### src/rtl/spi_burst_if.sv
// SPI burst decoder bus bundle.
// Serial lines, register-file read data and decoded outputs.
interface spi_burst_if #(
  parameter int ADDR_W = 6,
  parameter int WORD_W = 8,
  parameter int CNT_W  = 8
);
  logic              pico;
  logic [WORD_W-1:0] rdata;
  logic              poci;
  logic              is_write;
  logic              incr_en;
  logic [ADDR_W-1:0] addr;
  logic [WORD_W-1:0] wdata;
  logic              wr_strobe;
  logic              hdr_valid;
  logic [CNT_W-1:0]  word_cnt;
  logic              addr_wrap;

  modport slave (
    input  pico, rdata,
    output poci, is_write, incr_en, addr, wdata,
    output wr_strobe, hdr_valid, word_cnt, addr_wrap
  );

  modport master (
    output pico, rdata,
    input  poci, is_write, incr_en, addr, wdata,
    input  wr_strobe, hdr_valid, word_cnt, addr_wrap
  );
endinterface

### src/rtl/spi_burst_decoder.sv
// SPI mode-0 burst decoder: header, then write or read words.
// Writes strobe per word; reads stream rdata out gaplessly.
module spi_burst_decoder #(
  parameter int ADDR_W = 6,
  parameter int WORD_W = 8,
  parameter int CNT_W  = 8
) (
  input  logic        spi_clk,
  input  logic        full_rstn,
  spi_burst_if.slave  bus
);
  localparam int HDR_W = ADDR_W + 2;
  localparam int MAXW  = (HDR_W > WORD_W) ? HDR_W : WORD_W;
  localparam int CW    = $clog2(MAXW);

  typedef enum logic {HDR, DATA} state_t;

  state_t            state_q, state_d;
  logic [CW-1:0]     cnt_q, cnt_d;
  logic [MAXW-2:0]   sh_q;
  logic              is_write_q;
  logic              incr_q;
  logic [ADDR_W-1:0] addr_q;
  logic [WORD_W-1:0] wdata_q;
  logic              hv_q;
  logic [CNT_W-1:0]  wcnt_q, wcnt_d;
  logic              wrap_q;
  logic              stb_req_q;
  logic              stb_neg_q;
  logic [WORD_W-1:0] os_q;

  logic [MAXW-1:0]   shin;
  logic              hdr_done;
  logic              word_done;
  logic              addr_inc;
  logic [ADDR_W:0]   addr_sum;

  assign shin      = {sh_q, bus.pico};
  assign hdr_done  = (state_q == HDR) &&
                     (cnt_q == CW'(HDR_W - 1));
  assign word_done = (state_q == DATA) &&
                     (cnt_q == CW'(WORD_W - 1));
  assign addr_sum  = {1'b0, addr_q} + (ADDR_W + 1)'(1);

  // Next state, field bit counter and increment decisions
  always_comb begin
    state_d  = state_q;
    cnt_d    = cnt_q + CW'(1);
    wcnt_d   = (&wcnt_q) ? wcnt_q : wcnt_q + CNT_W'(1);
    addr_inc = 1'b0;
    if (hdr_done) begin
      state_d = DATA;
      cnt_d   = '0;
    end else if (word_done) begin
      cnt_d = '0;
    end
    if (incr_q) begin
      addr_inc = (word_done && !is_write_q) || stb_req_q;
    end
  end

  // Rising edge: sample pico, decode fields, advance address
  always_ff @(posedge spi_clk or negedge full_rstn) begin
    if (!full_rstn) begin
      state_q    <= HDR;
      cnt_q      <= '0;
      sh_q       <= '0;
      is_write_q <= 1'b0;
      incr_q     <= 1'b0;
      addr_q     <= '0;
      wdata_q    <= '0;
      hv_q       <= 1'b0;
      wcnt_q     <= '0;
      wrap_q     <= 1'b0;
      stb_req_q  <= 1'b0;
    end else begin
      state_q   <= state_d;
      cnt_q     <= cnt_d;
      sh_q      <= shin[MAXW-2:0];
      stb_req_q <= word_done && is_write_q;
      if (hdr_done) begin
        is_write_q <= shin[HDR_W-1];
        incr_q     <= shin[HDR_W-2];
        addr_q     <= shin[ADDR_W-1:0];
        hv_q       <= 1'b1;
      end
      if (word_done) begin
        wcnt_q <= wcnt_d;
        if (is_write_q) begin
          wdata_q <= shin[WORD_W-1:0];
        end
      end
      if (addr_inc) begin
        addr_q <= addr_sum[ADDR_W-1:0];
        if (addr_sum[ADDR_W]) begin
          wrap_q <= 1'b1;
        end
      end
    end
  end

  // Falling edge: launch strobe, load/shift read data
  always_ff @(negedge spi_clk or negedge full_rstn) begin
    if (!full_rstn) begin
      stb_neg_q <= 1'b0;
      os_q      <= '0;
    end else begin
      stb_neg_q <= stb_req_q;
      if (state_q == DATA && !is_write_q && cnt_q == '0) begin
        os_q <= bus.rdata;
      end else begin
        os_q <= {os_q[WORD_W-2:0], 1'b0};
      end
    end
  end

  assign bus.poci      = os_q[WORD_W-1];
  assign bus.is_write  = is_write_q;
  assign bus.incr_en   = incr_q;
  assign bus.addr      = addr_q;
  assign bus.wdata     = wdata_q;
  assign bus.wr_strobe = stb_neg_q & stb_req_q;
  assign bus.hdr_valid = hv_q;
  assign bus.word_cnt  = wcnt_q;
  assign bus.addr_wrap = wrap_q;
endmodule

### src/flat_wrapper.sv
// flat-port wrapper written by rule: the top's interface ports become plain ports
module spi_burst_decoder_flat 
#(
  parameter int ADDR_W = 6,
  parameter int WORD_W = 8,
  parameter int CNT_W  = 8
)
  (spi_clk, full_rstn, bus_pico, bus_rdata, bus_poci, bus_is_write, bus_incr_en, bus_addr, bus_wdata, bus_wr_strobe, bus_hdr_valid, bus_word_cnt, bus_addr_wrap);
  spi_burst_if #(.ADDR_W(ADDR_W), .WORD_W(WORD_W), .CNT_W(CNT_W)) bus_i ();
  input  logic spi_clk;
  input  logic full_rstn;
  input wire logic [$bits(bus_i.pico)-1:0] bus_pico;
  input wire logic [$bits(bus_i.rdata)-1:0] bus_rdata;
  output wire logic [$bits(bus_i.poci)-1:0] bus_poci;
  output wire logic [$bits(bus_i.is_write)-1:0] bus_is_write;
  output wire logic [$bits(bus_i.incr_en)-1:0] bus_incr_en;
  output wire logic [$bits(bus_i.addr)-1:0] bus_addr;
  output wire logic [$bits(bus_i.wdata)-1:0] bus_wdata;
  output wire logic [$bits(bus_i.wr_strobe)-1:0] bus_wr_strobe;
  output wire logic [$bits(bus_i.hdr_valid)-1:0] bus_hdr_valid;
  output wire logic [$bits(bus_i.word_cnt)-1:0] bus_word_cnt;
  output wire logic [$bits(bus_i.addr_wrap)-1:0] bus_addr_wrap;
  assign bus_i.pico = bus_pico;
  assign bus_i.rdata = bus_rdata;
  assign bus_poci = bus_i.poci;
  assign bus_is_write = bus_i.is_write;
  assign bus_incr_en = bus_i.incr_en;
  assign bus_addr = bus_i.addr;
  assign bus_wdata = bus_i.wdata;
  assign bus_wr_strobe = bus_i.wr_strobe;
  assign bus_hdr_valid = bus_i.hdr_valid;
  assign bus_word_cnt = bus_i.word_cnt;
  assign bus_addr_wrap = bus_i.addr_wrap;
  spi_burst_decoder #(.ADDR_W(ADDR_W), .WORD_W(WORD_W), .CNT_W(CNT_W)) u_core (.spi_clk(spi_clk), .full_rstn(full_rstn), .bus(bus_i));
endmodule
### config.mk
export PLATFORM = asap7
export DESIGN_NAME = spi_burst_decoder_flat
export DESIGN_NICKNAME = d
export VERILOG_FILES = /design/src/rtl/spi_burst_if.sv /design/src/rtl/spi_burst_decoder.sv /design/src/flat_wrapper.sv
export SDC_FILE = /design/constraint.sdc
export NUM_CORES = 1
export LEC_CHECK = 0
export BUFFER_PORTS_ARGS = -buffer_cell BUFx2_ASAP7_75t_R
export CORE_ASPECT_RATIO = 0.8
export CORE_MARGIN = 2.5
export CORE_UTILIZATION = 56
export CORNER = BC
export CTS_CLUSTER_SIZE = 28
export DETAILED_ROUTE_END_ITERATION = 6
export PLACE_DENSITY = 0.8
export SLEW_MARGIN = 30
export SYNTH_ARGS = -nofsm -noshare
export SYNTH_HDL_FRONTEND = slang
export SYNTH_SLANG_ARGS = --single-unit
### constraint.sdc
# times in ps, capacitances in fF
create_clock -name spi_clk -period 230 [get_ports spi_clk]
set_input_delay 0 -clock spi_clk [delete_from_list [all_inputs] [get_ports spi_clk]]
set_output_delay 0 -clock spi_clk [all_outputs]
set_load 3 [all_outputs]
### asap7_excerpts/config.mk
# From asap7/config.mk (excerpt)
# The design's config.mk overrides what is set with ?=.
export DONT_USE_CELLS          = *x1p*_ASAP7* *xp*_ASAP7*
export DONT_USE_CELLS          += SDF* ICG*
export IO_PLACER_H             ?= M4
export IO_PLACER_V             ?= M5
export PLACE_DENSITY ?= 0.60
export MIN_ROUTING_LAYER       ?= M2
export MIN_CLK_ROUTING_LAYER   ?= M4
export MAX_ROUTING_LAYER       ?= M7
### asap7_excerpts/tech.lef
# From asap7/lef/asap7_tech_1x_201209.lef (excerpt)
LAYER M1
  TYPE ROUTING ;
  DIRECTION VERTICAL ;
  PITCH 0.036 ;
  WIDTH 0.018 ;
END M1
LAYER M2
  TYPE ROUTING ;
  DIRECTION HORIZONTAL ;
  WIDTH 0.018 ;
  PITCH 0.045 0.036 ;
END M2
LAYER M3
  TYPE ROUTING ;
  DIRECTION VERTICAL ;
  PITCH 0.036 ;
  WIDTH 0.018 ;
END M3
LAYER M4
  TYPE ROUTING ;
  DIRECTION HORIZONTAL ;
  PITCH 0.048 ;
  WIDTH 0.024 ;
END M4
LAYER M5
  TYPE ROUTING ;
  DIRECTION VERTICAL ;
  PITCH 0.048 ;
  WIDTH 0.024 ;
END M5
LAYER M6
  TYPE ROUTING ;
  DIRECTION HORIZONTAL ;
  PITCH 0.064 ;
  WIDTH 0.032 ;
END M6
LAYER M7
  TYPE ROUTING ;
  DIRECTION VERTICAL ;
  PITCH 0.064 ;
  WIDTH 0.032 ;
  TYPE ROUTING ;
  DIRECTION VERTICAL ;
END M7
# From asap7/lef/asap7sc7p5t_28_R_1x_220121a.lef (excerpt)
SITE asap7sc7p5t
  CLASS CORE ;
  SIZE 0.054 BY 0.270 ;
END asap7sc7p5t
### asap7_excerpts/setRC.tcl
# From asap7/setRC.tcl (excerpt)
# Resistance in kohm and capacitance in fF, per um of wire. Final timing uses extracted values instead.
set_layer_rc -layer M2 -resistance 4.62311E-02 -capacitance 1.84542E-01
set_layer_rc -layer M3 -resistance 3.63251E-02 -capacitance 1.53955E-01
set_layer_rc -layer M4 -resistance 2.03083E-02 -capacitance 1.89434E-01
set_layer_rc -layer M5 -resistance 1.93005E-02 -capacitance 1.71593E-01
set_layer_rc -layer M6 -resistance 1.18619E-02 -capacitance 1.76146E-01
set_layer_rc -layer M7 -resistance 1.25311E-02 -capacitance 1.47030E-01
set_wire_rc -signal -resistance 3.23151E-02 -capacitance 1.73323E-01
set_wire_rc -clock -resistance 5.13971E-02 -capacitance 1.44549E-01
### asap7_excerpts/cells.lib
/* Parts of the Liberty data used for synthesis and timing (excerpt, values as in the source). It
   holds, for a selection of cell families, the type with the most instances after synthesis of run
   1. All files have the units and conditions of the first. Everything else is left out. */
/* asap7/lib/NLDM/asap7sc7p5t_INVBUF_RVT_FF_nldm_220122.lib.gz */
library (asap7sc7p5t_INVBUF_RVT_FF_nldm_211120) {
  delay_model : table_lookup;
  capacitive_load_unit (1,ff);
  leakage_power_unit : "1pW";
  time_unit : "1ps";
  voltage_unit : "1V";
  nom_temperature : 0;
  nom_voltage : 0.77;
  operating_conditions (PVT_0P77V_0C) {
    process : 1;
    temperature : 0;
    voltage : 0.77;
  }
  cell (INVx1_ASAP7_75t_R) {
    area : 0.04374;
    leakage_power () {
      value : 32.6162;
    }
    pin (Y) {
      direction : output;
      function : "!A";
    }
    pin (A) {
      direction : input;
      capacitance : 0.683716;
    }
  }
}
/* asap7/lib/NLDM/asap7sc7p5t_SIMPLE_RVT_FF_nldm_211120.lib.gz */
library (asap7sc7p5t_SIMPLE_RVT_FF_nldm_250407) {
  cell (NOR2x1_ASAP7_75t_R) {
    area : 0.08748;
    cell_leakage_power : 45.8729;
    leakage_power () {
      value : 45.8729;
    }
    pin (Y) {
      direction : output;
      function : "(!A * !B)";
    }
    pin (A) {
      direction : input;
      capacitance : 1.08944;
    }
    pin (B) {
      direction : input;
      capacitance : 1.10419;
    }
  }
}
/* asap7/lib/NLDM/asap7sc7p5t_SEQ_RVT_FF_nldm_220123.lib */
library (asap7sc7p5t_SEQ_RVT_FF_nldm_220123) {
  cell (DFFASRHQNx1_ASAP7_75t_R) {
    area : 0.37908;
    leakage_power () {
      value : 190.671;
    }
    pin (QN) {
      direction : output;
      function : "IQN";
    }
    pin (CLK) {
      direction : input;
      capacitance : 0.503152;
    }
    pin (D) {
      direction : input;
      capacitance : 0.623429;
    }
    pin (RESETN) {
      direction : input;
      capacitance : 0.802909;
    }
    pin (SETN) {
      direction : input;
      capacitance : 1.16446;
    }
    ff (IQN,IQNN) {
      clear : "!SETN";
      clocked_on : "CLK";
      next_state : "!D";
      preset : "!RESETN";
    }
  }
}
# --- After elaboration in Yosys (flattened, before gate mapping) ---
# Cells that the tools add are included.
totals:
  regBits: 46
  latchBits: 0
  ram_bits: 0
  mem_bits_ro: 0
  in_bits: 11
  out_inout_bits: 28
  wordCells: 39
  n_memories: 0
op_classes:
  addsub: 3
  mul: 0
  div_mod_pow: 0
  order_cmp: 0
  eq_ne: 1
  shift: 0
  mux: 6
  bitwise: 3
  reduce_logical: 14
op_table:
  columns: ["operator", "n"]
  rows:
  - ["$mux 6", 2]
  - ["$add 8x1->8 const B", 1]
  - ["$mux 8", 1]
  - ["$reduce_and 8->1", 1]
  - ["$add 6x1->7 const B", 1]
  - ["$logic_and 1x1->1", 6]
  - ["$mux 3", 2]
  - ["$reduce_and 2->1", 3]
  - ["$add 3x1->3 const B", 1]
  - ["$eq 3x3->1 const B", 1]
  - ["$logic_not 3->1", 1]
  - ["$not 1->1", 2]
  - ["$reduce_bool 2->1", 1]
  - ["$and 1x1->1", 1]
  - ["$logic_not 1->1", 1]
  - ["$logic_or 1x1->1", 1]
  - ["$mux 1", 1]

# --- Longest topological paths before layout ---
# Gate-level depths: netlist of run 1.
logic_depth:
  depth_word: 6
  depth_mapped: 6
  depth_no_buf: 5

# --- The excerpt's cells in the synthesized netlist of run 1 ---
synth_cell_usage:
  columns: ["cell_type", "n", "total_area_um2"]
  rows:
  - ["DFFASRHQNx1", 46, 17.438]
  - ["INVx1", 37, 1.618]
  - ["NOR2x1", 14, 1.225]
  - ["other types (27)", 100, 10.381]
  - ["total", 197, 30.662]

==> impl_metrics.prom, run 1 <==
# TYPE chip_impl_metric gauge
chip_impl_metric{name="setup_total_negative_slack",unit="ps"} -96.4
chip_impl_metric{name="max_vdd_drop",unit="mV"} 8.76
chip_impl_metric{name="vias_in_the_first_global_route",unit=""} 1948
chip_impl_info{name="run_status",value="finished with violations"} 1
chip_impl_metric{name="place.detailed.instances",unit=""} 327
chip_impl_metric{name="die_x",unit="um"} 13.3
chip_impl_metric{name="layout.filler_cells",unit=""} 269
chip_impl_metric{name="final_cell_area",unit="sq um"} 39.1
chip_impl_metric{name="cp.arrival",unit="ps"} 168
chip_impl_metric{name="gpl.final_weighted_congestion",unit=""} 0.547
chip_impl_info{name="cts.root.buffer_cell",value="BUFx2_ASAP7_75t_R"} 1
chip_impl_metric{name="post-dp-hpwl",unit="um"} 435
chip_impl_metric{name="grtUsageTotal",unit="%"} 4.72
chip_impl_info{name="worst-setup-path-type",value="flop to flop"} 1
chip_impl_metric{name="wire_length_of_the_first_global_routing_pass",unit="um"} 946
chip_impl_metric{name="clock_skew",unit="ps"} 8.16
chip_impl_metric{name="final_layout_size_suffix_gt1_share",unit="%"} 30.5
chip_impl_metric{name="grt_util_m2",unit="%"} 10.4
chip_impl_info{name="crit_path_start_kind",value="flop"} 1
chip_impl_metric{name="synth.lib_cells_used.distinct",unit=""} 30
chip_impl_metric{name="largest_stage_delay_on_the_critical_path",unit="ps"} 58
chip_impl_metric{name="numClockSinks",unit=""} 46
chip_impl_info{name="critical_path.cell_chain",value="INVx5, AND5x2, OA21x2"} 1
chip_impl_metric{name="setup_viol_count_final",unit=""} 9
chip_impl_info{name="cpMaxStageDelayCell",value="DFFASRHQNx1_ASAP7_75t_R"} 1
chip_impl_info{name="min-delay-path-class",value="input pin to asynchronous set/reset pin"} 1
chip_impl_info{name="mostFrequentLayoutCell",value="BUFx2_ASAP7_75t_R"} 1
chip_impl_metric{name="cts-buffers-inserted",unit=""} 5
chip_impl_metric{name="maxCapViolations",unit=""} 0
chip_impl_metric{name="total_global_routing_overflow",unit=""} 0
chip_impl_metric{name="regArea",unit="sq um"} 17.4
chip_impl_info{name="tritoncts",value="done"} 1
chip_impl_metric{name="p_per_area",unit="nW/um^2"} 16600
chip_impl_metric{name="drt_iter0_drc",unit=""} 79
chip_impl_metric{name="synthesis.instances",unit=""} 197
chip_impl_info{name="synth_top_area_cell",value="DFFASRHQNx1_ASAP7_75t_R"} 1
chip_impl_metric{name="regToRegSetupSlack",unit="ps"} -14
chip_impl_metric{name="wl_per_cell",unit="um"} 1.65
chip_impl_info{name="cp-end-kind",value="flop"} 1
chip_impl_info{name="rsz0062_at_grt",value="yes"} 1
chip_impl_metric{name="placed_cell_area",unit="sq um"} 36.8
chip_impl_metric{name="headroom_to_the_max_slew_limit",unit="%"} 80.5
chip_impl_info{name="violated_checks",value="setup timing"} 1
chip_impl_metric{name="yosys.area.top_type_share",unit="%"} 56.9
chip_impl_metric{name="critical_path.max_fanout",unit=""} 8
chip_impl_metric{name="fin_total_pwr",unit="W"} 0.000648
chip_impl_metric{name="die_area",unit="sq um"} 154
chip_impl_metric{name="clkSlewWorstSetupHoldPaths",unit="ps"} 35
chip_impl_metric{name="port_buffer_count",unit=""} 38
chip_impl_metric{name="crit_path_setup_slack_layout",unit="ps"} -14.2
chip_impl_info{name="cp-startpoint",value="u_core.bus.hdr_valid"} 1
chip_impl_metric{name="layoutNonFillerInstCount",unit=""} 351
chip_impl_metric{name="finish.net_count",unit=""} 315
chip_impl_metric{name="die_h",unit="um"} 11.6
chip_impl_metric{name="drtPass1Iterations",unit=""} 3
chip_impl_metric{name="synthesis.area",unit="sq um"} 30.7
chip_impl_metric{name="report.final.slew_viol_count",unit=""} 0
chip_impl_metric{name="m4_usage",unit="%"} 3.02
chip_impl_info{name="startpoint_of_the_lowest_slack_register_to_register_path",value="u_core.bus.hdr_valid"} 1
chip_impl_metric{name="routed_wirelength",unit="um"} 579
chip_impl_metric{name="hold_viol_final",unit=""} 0
chip_impl_metric{name="drtAntennaViolNets",unit=""} 0
chip_impl_metric{name="yosys_warnings",unit=""} 1
chip_impl_metric{name="vias",unit=""} 2099
chip_impl_metric{name="clock_tree.buffer_depth",unit=""} 2
chip_impl_metric{name="largest_net_degree_at_the_start_of_global_routing",unit=""} 28
chip_impl_metric{name="number_of_core_rows",unit=""} 23
chip_impl_info{name="mostFrequentLayoutCells",value="BUFx2_ASAP7_75t_R, DFFASRHQNx1_ASAP7_75t_R, TIEHIx1_ASAP7_75t_R, INVx1_ASAP7_75t_R, NOR2x1_ASAP7_75t_R"} 1
chip_impl_metric{name="floorplan.core_area",unit="sq um"} 51.0
chip_impl_metric{name="antenna-diode-count",unit=""} 0
chip_impl_metric{name="ioPinCount",unit=""} 39
chip_impl_info{name="critical_path.reg2reg.endpoint",value="u_core.os_q[5]"} 1
chip_impl_metric{name="leakage_power_summed_over_all_cells",unit="nW"} 18.3
chip_impl_metric{name="area_growth",unit="%"} 27.6
chip_impl_metric{name="cts_htree_levels",unit=""} 2
chip_impl_info{name="ys.flop_type",value="DFFASRHQNx1_ASAP7_75t_R"} 1
chip_impl_metric{name="clock_latency_of_the_later_clocked_register_in_the_worst_skew_pair",unit="ps"} 48
chip_impl_metric{name="worst-r2r-cell-count",unit=""} 3
chip_impl_info{name="grt.busiest_layer",value="M2"} 1
chip_impl_metric{name="synth_seq_cells",unit=""} 46
chip_impl_metric{name="fraction_of_registers_with_async_set_reset",unit="%"} 100
chip_impl_metric{name="synth.yosys.seq_area_share",unit="%"} 56.9
chip_impl_metric{name="worst-slew-pin-transition",unit="ps"} 62.4
chip_impl_metric{name="initial_utilization",unit="%"} 60.2
chip_impl_info{name="synth.top_cells.by_area",value="DFFASRHQNx1_ASAP7_75t_R, INVx1_ASAP7_75t_R, NOR2x1_ASAP7_75t_R, OA21x2_ASAP7_75t_R, NAND2x1_ASAP7_75t_R"} 1
chip_impl_metric{name="post_synth.cell_area_avg",unit="sq um"} 0.156
chip_impl_metric{name="crit_required",unit="ps"} 153
chip_impl_metric{name="post-route-drc-count",unit=""} 0
chip_impl_metric{name="viasPerCell",unit=""} 5.98
chip_impl_metric{name="use_m3",unit="%"} 8.48
chip_impl_metric{name="area_occupied_by_multi_input_gates",unit="sq um"} 11.1
[flip-flops by register name, summed over array words and instances (netlist names)]
signal	cells
u_core.bus.word_cnt	8
u_core.bus.wdata	8
u_core.bus.addr_wrap	1
u_core.bus.addr	6
u_core.bus.hdr_valid	1
u_core.bus.incr_en	1
u_core.os_q	8
u_core.stb_req_q	1
u_core.stb_neg_q	1
u_core.sh_q	7
u_core.bus.is_write	1
u_core.cnt_q	3
[how the worst max path moves through the flow]
stage,end,slack [ps],depth (start not counted)
2_1_floorplan,u_core.os_q[5],-34,4
3_3_place_gp,u_core.os_q[5],-23,3
3_5_place_dp,u_core.os_q[5],-24,3
4_1_cts,u_core.os_q[3],-13,4
5_1_grt,u_core.os_q[7],-16,4
6_report,u_core.os_q[5],-14,3
[stage by stage]
stage / utilization, % / worst slack (ps) / hold WS (ps)
after floorplan: - / -34.1 / -16.9
after global placement: 72.2 / -22.7 / 5.40
after detailed placement: 72.2 / -24.0 / 5.84
after CTS: 76.8 / -13.0 / 2.26
after global routing: 76.8 / -16.1 / 1.03
final: 76.8 / -14.2 / 2.16
[kinds of logic after synthesis]
kind of cell | share of synthesized area (%)
simple gates | 18.8
buf+inv | 7.89
other cells | 0.143
flops | 56.9
compound gates | 13.7
xor+xnor | 2.62
[routing by layer]
| metal | up-vias | wire length, um |
|---|---|---|
| M1 | 803 | - |
| M2 | 1141 | 212 |
| M3 | 127 | 260 |
| M4 | 28 | 84 |
| M5 | 0 | 22 |
| M6 | 0 | 0 |
| M7 | - | 0 |
[where the power goes]
part           switching (W)  internal [W]  total, W
Sequential         0.0000205      0.000253  0.000274
Clock               0.000124      0.000131  0.000255
Combinational      0.0000683     0.0000513  0.000120
[area by class of cell]
type                            instances  area share [%]
Clock inverter                         10            1.27
Multi-Input combinational cell        105            28.2
Sequential cell                        46            44.6
Tie cell                               46            5.14
Timing Repair Buffer                   53            10.2
Clock buffer                            7            2.65
Tap cell                               46            3.43
Inverter                               38            4.47
[synth_stat cells (2+ instances only)]
master / number
DFFASRHQNx1_ASAP7_75t_R: 46
INVx1_ASAP7_75t_R: 37
NOR2x1_ASAP7_75t_R: 14
NAND2x1_ASAP7_75t_R: 12
OA21x2_ASAP7_75t_R: 12
OR3x1_ASAP7_75t_R: 12
AO21x1_ASAP7_75t_R: 10
OR2x2_ASAP7_75t_R: 7
OR4x1_ASAP7_75t_R: 7
AOI21x1_ASAP7_75t_R: 6
AO32x1_ASAP7_75t_R: 4
BUFx2_ASAP7_75t_R: 4
XNOR2x2_ASAP7_75t_R: 4
AND2x2_ASAP7_75t_R: 3
AND3x1_ASAP7_75t_R: 2
BUFx6f_ASAP7_75t_R: 2
OAI21x1_ASAP7_75t_R: 2
[critical path: cells and delay by family (launching register included)]
family	cells	cell delay [ps]
flip-flops	1	58
AND/OR/NAND/NOR	1	35
AO/OA/AOI/OAI	1	21
buffers and inverters	1	10
[timing repair]
| item | CTS | global route |
|---|---|---|
| cloned | 1 | 0 |
| gates resized for setup | 3 | 0 |
| endpoints found under the hold margin | 13 | 0 |
| pin swaps | 5 | 4 |
| hold buffers | 7 | 0 |
| setup buffers | 0 | 0 |
| setup endpoints to repair | 10 | 10 |
(Power assumes the default switching activity.)
==> inputs of run 2 (changes only) <==
ABC_AREA = 1   (was default)
CORE_UTILIZATION = 57   (was 56)
PLACE_DENSITY = 0.81   (was 0.8)
TNS_END_PERCENT = 30   (was default)
clock period = 270 ps   (was 230 ps; I/O delays follow)
==> run 2 against run 1 <==
  * The run now ends clean
  * First-iteration DRC count shrank 52%
  * Largest power group unchanged
  * Routed wire length shrank 1.7%
  * Final area grew 2.4%
  * Critical endpoint unchanged
  * Combinational power shrank 26%
==> impl_metrics.prom, run 2 <==
# TYPE chip_impl_metric gauge
chip_impl_metric{name="initial_utilization",unit="%"} 61.7
chip_impl_metric{name="regToRegSetupSlack",unit="ps"} 2
chip_impl_info{name="ys.flop_type",value="DFFASRHQNx1_ASAP7_75t_R"} 1
chip_impl_info{name="critical_path.reg2reg.endpoint",value="u_core.os_q[5]"} 1
chip_impl_metric{name="port_buffer_count",unit=""} 38
chip_impl_metric{name="leakage_power_summed_over_all_cells",unit="nW"} 19.5
chip_impl_info{name="synth_top_area_cell",value="DFFASRHQNx1_ASAP7_75t_R"} 1
chip_impl_metric{name="crit_required",unit="ps"} 168
chip_impl_metric{name="finish.net_count",unit=""} 327
chip_impl_metric{name="setup_viol_count_final",unit=""} 0
chip_impl_info{name="run_status",value="finished, final reports clean"} 1
chip_impl_metric{name="critical_path.max_fanout",unit=""} 7
chip_impl_metric{name="cts_htree_levels",unit=""} 2
chip_impl_metric{name="synth.yosys.seq_area_share",unit="%"} 55.0
chip_impl_info{name="mostFrequentLayoutCell",value="BUFx2_ASAP7_75t_R"} 1
chip_impl_metric{name="post-route-drc-count",unit=""} 0
chip_impl_metric{name="place_worst_setup_slack",unit="ps"} 3.19
chip_impl_metric{name="drtAntennaViolNets",unit=""} 0
chip_impl_metric{name="post-dp-hpwl",unit="um"} 442
chip_impl_metric{name="headroom_to_the_max_slew_limit",unit="%"} 67.3
chip_impl_metric{name="vias_in_the_first_global_route",unit=""} 1842
chip_impl_metric{name="drt_iter0_drc",unit=""} 38
chip_impl_info{name="worst-setup-path-type",value="flop to flop"} 1
chip_impl_metric{name="largest_net_degree_at_the_start_of_global_routing",unit=""} 38
chip_impl_metric{name="utilization",unit="%"} 78.1
chip_impl_metric{name="clkSlewWorstSetupHoldPaths",unit="ps"} 30
chip_impl_metric{name="wire_length_of_the_first_global_routing_pass",unit="um"} 915
chip_impl_metric{name="grtUsageTotal",unit="%"} 4.57
chip_impl_metric{name="synth_seq_cells",unit=""} 46
chip_impl_metric{name="placed_cell_area",unit="sq um"} 38.2
chip_impl_metric{name="p_per_area",unit="nW/um^2"} 12500
chip_impl_metric{name="yosys.area.top_type_share",unit="%"} 55.0
chip_impl_metric{name="clock_latency_of_the_later_clocked_register_in_the_worst_skew_pair",unit="ps"} 46
chip_impl_metric{name="viasPerCell",unit=""} 5.50
chip_impl_metric{name="m4_routed_wl",unit="um"} 59
chip_impl_metric{name="ioPinCount",unit=""} 39
chip_impl_metric{name="synthesis.area",unit="sq um"} 31.7
chip_impl_info{name="cp-end-kind",value="flop"} 1
chip_impl_info{name="crit_path_start_kind",value="flop"} 1
chip_impl_metric{name="post_synth.cell_area_avg",unit="sq um"} 0.152
chip_impl_metric{name="maxCapViolations",unit=""} 0
chip_impl_metric{name="antenna-diode-count",unit=""} 0
chip_impl_metric{name="crit_path_setup_slack_layout",unit="ps"} 1.73
chip_impl_metric{name="clock_tree.buffer_depth",unit=""} 2
chip_impl_metric{name="report.final.slew_viol_count",unit=""} 0
chip_impl_metric{name="final_cell_area",unit="sq um"} 40.1
chip_impl_metric{name="max_vdd_drop",unit="mV"} 4.19
chip_impl_metric{name="synth.lib_cells_used.distinct",unit=""} 22
chip_impl_info{name="yosys.cell_count.top_type",value="DFFASRHQNx1_ASAP7_75t_R"} 1
chip_impl_metric{name="clock_skew",unit="ps"} 8.37
chip_impl_metric{name="total_global_routing_overflow",unit=""} 0
chip_impl_metric{name="cp.arrival",unit="ps"} 166
chip_impl_info{name="startpoint_of_the_lowest_slack_register_to_register_path",value="u_core.cnt_q[0]"} 1
chip_impl_metric{name="cts-buffers-inserted",unit=""} 5
chip_impl_metric{name="floorplan.core_area",unit="sq um"} 51.3
chip_impl_metric{name="yosys_warnings",unit=""} 1
chip_impl_metric{name="worst-r2r-cell-count",unit=""} 4
chip_impl_info{name="synth.top_cells.by_area",value="DFFASRHQNx1_ASAP7_75t_R, NOR2x1_ASAP7_75t_R, NAND2x1_ASAP7_75t_R, AO21x1_ASAP7_75t_R, INVx1_ASAP7_75t_R"} 1
chip_impl_metric{name="m2Wirelength",unit="um"} 221
chip_impl_metric{name="routed_wirelength",unit="um"} 569
chip_impl_metric{name="worst-slew-pin-transition",unit="ps"} 105
chip_impl_metric{name="synthesis.instances",unit=""} 208
chip_impl_info{name="mostFrequentLayoutCells",value="BUFx2_ASAP7_75t_R, INVx1_ASAP7_75t_R, DFFASRHQNx1_ASAP7_75t_R, TIEHIx1_ASAP7_75t_R, NOR2x1_ASAP7_75t_R"} 1
chip_impl_metric{name="die_h",unit="um"} 11.7
chip_impl_metric{name="hold_slack",unit="ps"} 3.27
chip_impl_metric{name="m3_length",unit="um"} 264
chip_impl_info{name="synth.top_cells.by_count",value="DFFASRHQNx1_ASAP7_75t_R, INVx1_ASAP7_75t_R, NOR2x1_ASAP7_75t_R, NAND2x1_ASAP7_75t_R, AO21x1_ASAP7_75t_R"} 1
chip_impl_metric{name="die_area",unit="sq um"} 156
chip_impl_metric{name="vias",unit=""} 1998
chip_impl_metric{name="number_of_core_rows",unit=""} 23
chip_impl_info{name="cts.root.buffer_cell",value="BUFx2_ASAP7_75t_R"} 1
chip_impl_metric{name="drtPass1Iterations",unit=""} 4
chip_impl_metric{name="area_growth",unit="%"} 26.5
chip_impl_metric{name="final_layout_size_suffix_gt1_share",unit="%"} 27.4
chip_impl_metric{name="wl_per_cell",unit="um"} 1.57
chip_impl_metric{name="numClockSinks",unit=""} 46
chip_impl_info{name="min-delay-path-class",value="input pin to asynchronous set/reset pin"} 1
chip_impl_metric{name="fraction_of_registers_with_async_set_reset",unit="%"} 100
chip_impl_metric{name="hold_viol_final",unit=""} 0
chip_impl_metric{name="die_x",unit="um"} 13.3
chip_impl_metric{name="gpl.final_weighted_congestion",unit=""} 0.519
chip_impl_info{name="rsz0062_at_grt",value="yes"} 1
chip_impl_info{name="tritoncts",value="done"} 1
## run 2: changes by cell type in the layout (fill, tap and decap cells not counted), moves of 5 or more
| cell | previous run | this run |
|---|---|---|
| OR3x1_ASAP7_75t_R | 12 | 0 |
| NAND2x1_ASAP7_75t_R | 12 | 22 |
| OAI21x1_ASAP7_75t_R | 2 | 10 |
| OR4x1_ASAP7_75t_R | 7 | 1 |
| XOR2x2_ASAP7_75t_R | 1 | 9 |
| NAND2x2_ASAP7_75t_R | 0 | 5 |
| NOR2x1_ASAP7_75t_R | 14 | 31 |
| OR2x2_ASAP7_75t_R | 7 | 0 |
| OA21x2_ASAP7_75t_R | 12 | 2 |
| AO21x1_ASAP7_75t_R | 10 | 19 |
## run 2: worst max-delay path by stage
stage,from,endpoint,slack (ps)
after floorplan,u_core.cnt_q[0],u_core.os_q[5],-15
after global placement,u_core.cnt_q[1],u_core.os_q[3],6
after detailed placement,u_core.cnt_q[1],u_core.os_q[4],3
after CTS,u_core.cnt_q[1],u_core.os_q[5],2
after global routing,u_core.cnt_q[0],u_core.os_q[5],-2
final,u_core.cnt_q[0],u_core.os_q[5],2
## run 2: per-stage QoR
step,instances,total power (W),setup TNS (ps)
finish,363,0.000499,0
global route,363,0.000517,-11.0
CTS,361,0.000502,0
detailed placement,340,0.000321,0
global placement,340,0.000320,0
floorplan,253,0.000293,-118
## run 2: cells by family (layout without fill, tap and decap cells)
kind of cell	count (synthesis)	after routing	share of synthesized area, %
buf+inv	45	109	6.90
simple gates	73	73	22.7
compound gates	34	34	10.7
other cells	1	46	0.138
flops	46	46	55.0
xor+xnor	9	9	4.56
## run 2: final cells by class
cell class              count  area [sq um]
repair buffers             51          3.89
flip-flops and latches     46          17.4
clock buffers               8         0.991
multi-input cells         116          12.1
tie cells                  46          2.01
clock inverters             9         0.394
well taps                  46          1.34
fillers                   276          11.2
inverters                  41          1.92
## run 2: worst max-delay path: stages, from the launching register on
cell and delay, ps:
DFFASRHQNx1_ASAP7_75t_R 46, AND2x2_ASAP7_75t_R 19, AND4x1_ASAP7_75t_R 26, BUFx3_ASAP7_75t_R 20, AO21x1_ASAP7_75t_R 14
## run 2: layer usage
metal | vias up | part of all wire [%] | track usage, %
M3 | 91 | 46 | 8.58
M4 | 26 | 10 | 2.43
M6 | 0 | 0 | 0
M1 | 790 | - | -
M5 | 0 | 4.2 | 1.62
M7 | - | 0 | 0
M2 | 1091 | 39 | 9.72
## run 2: power breakdown
| part | leakage, nW | internal, W | switching, W | total (W) |
|---|---|---|---|---|
| Sequential | 5.26 | 0.000206 | 0.0000112 | 0.000217 |
| Combinational | 13.3 | 0.0000375 | 0.0000510 | 0.0000884 |
| Clock | 0.951 | 0.0000958 | 0.0000977 | 0.000193 |
| Total | 19.5 | 0.000339 | 0.000160 | 0.000499 |
## run 2: timing repair
action / CTS / global route
hold buffers: 5 / 0
resized for setup: 0 / 1
endpoints found under the setup margin: 0 / 7
setup buffers: 0 / 1
hold endpoints to repair: 40 / 0
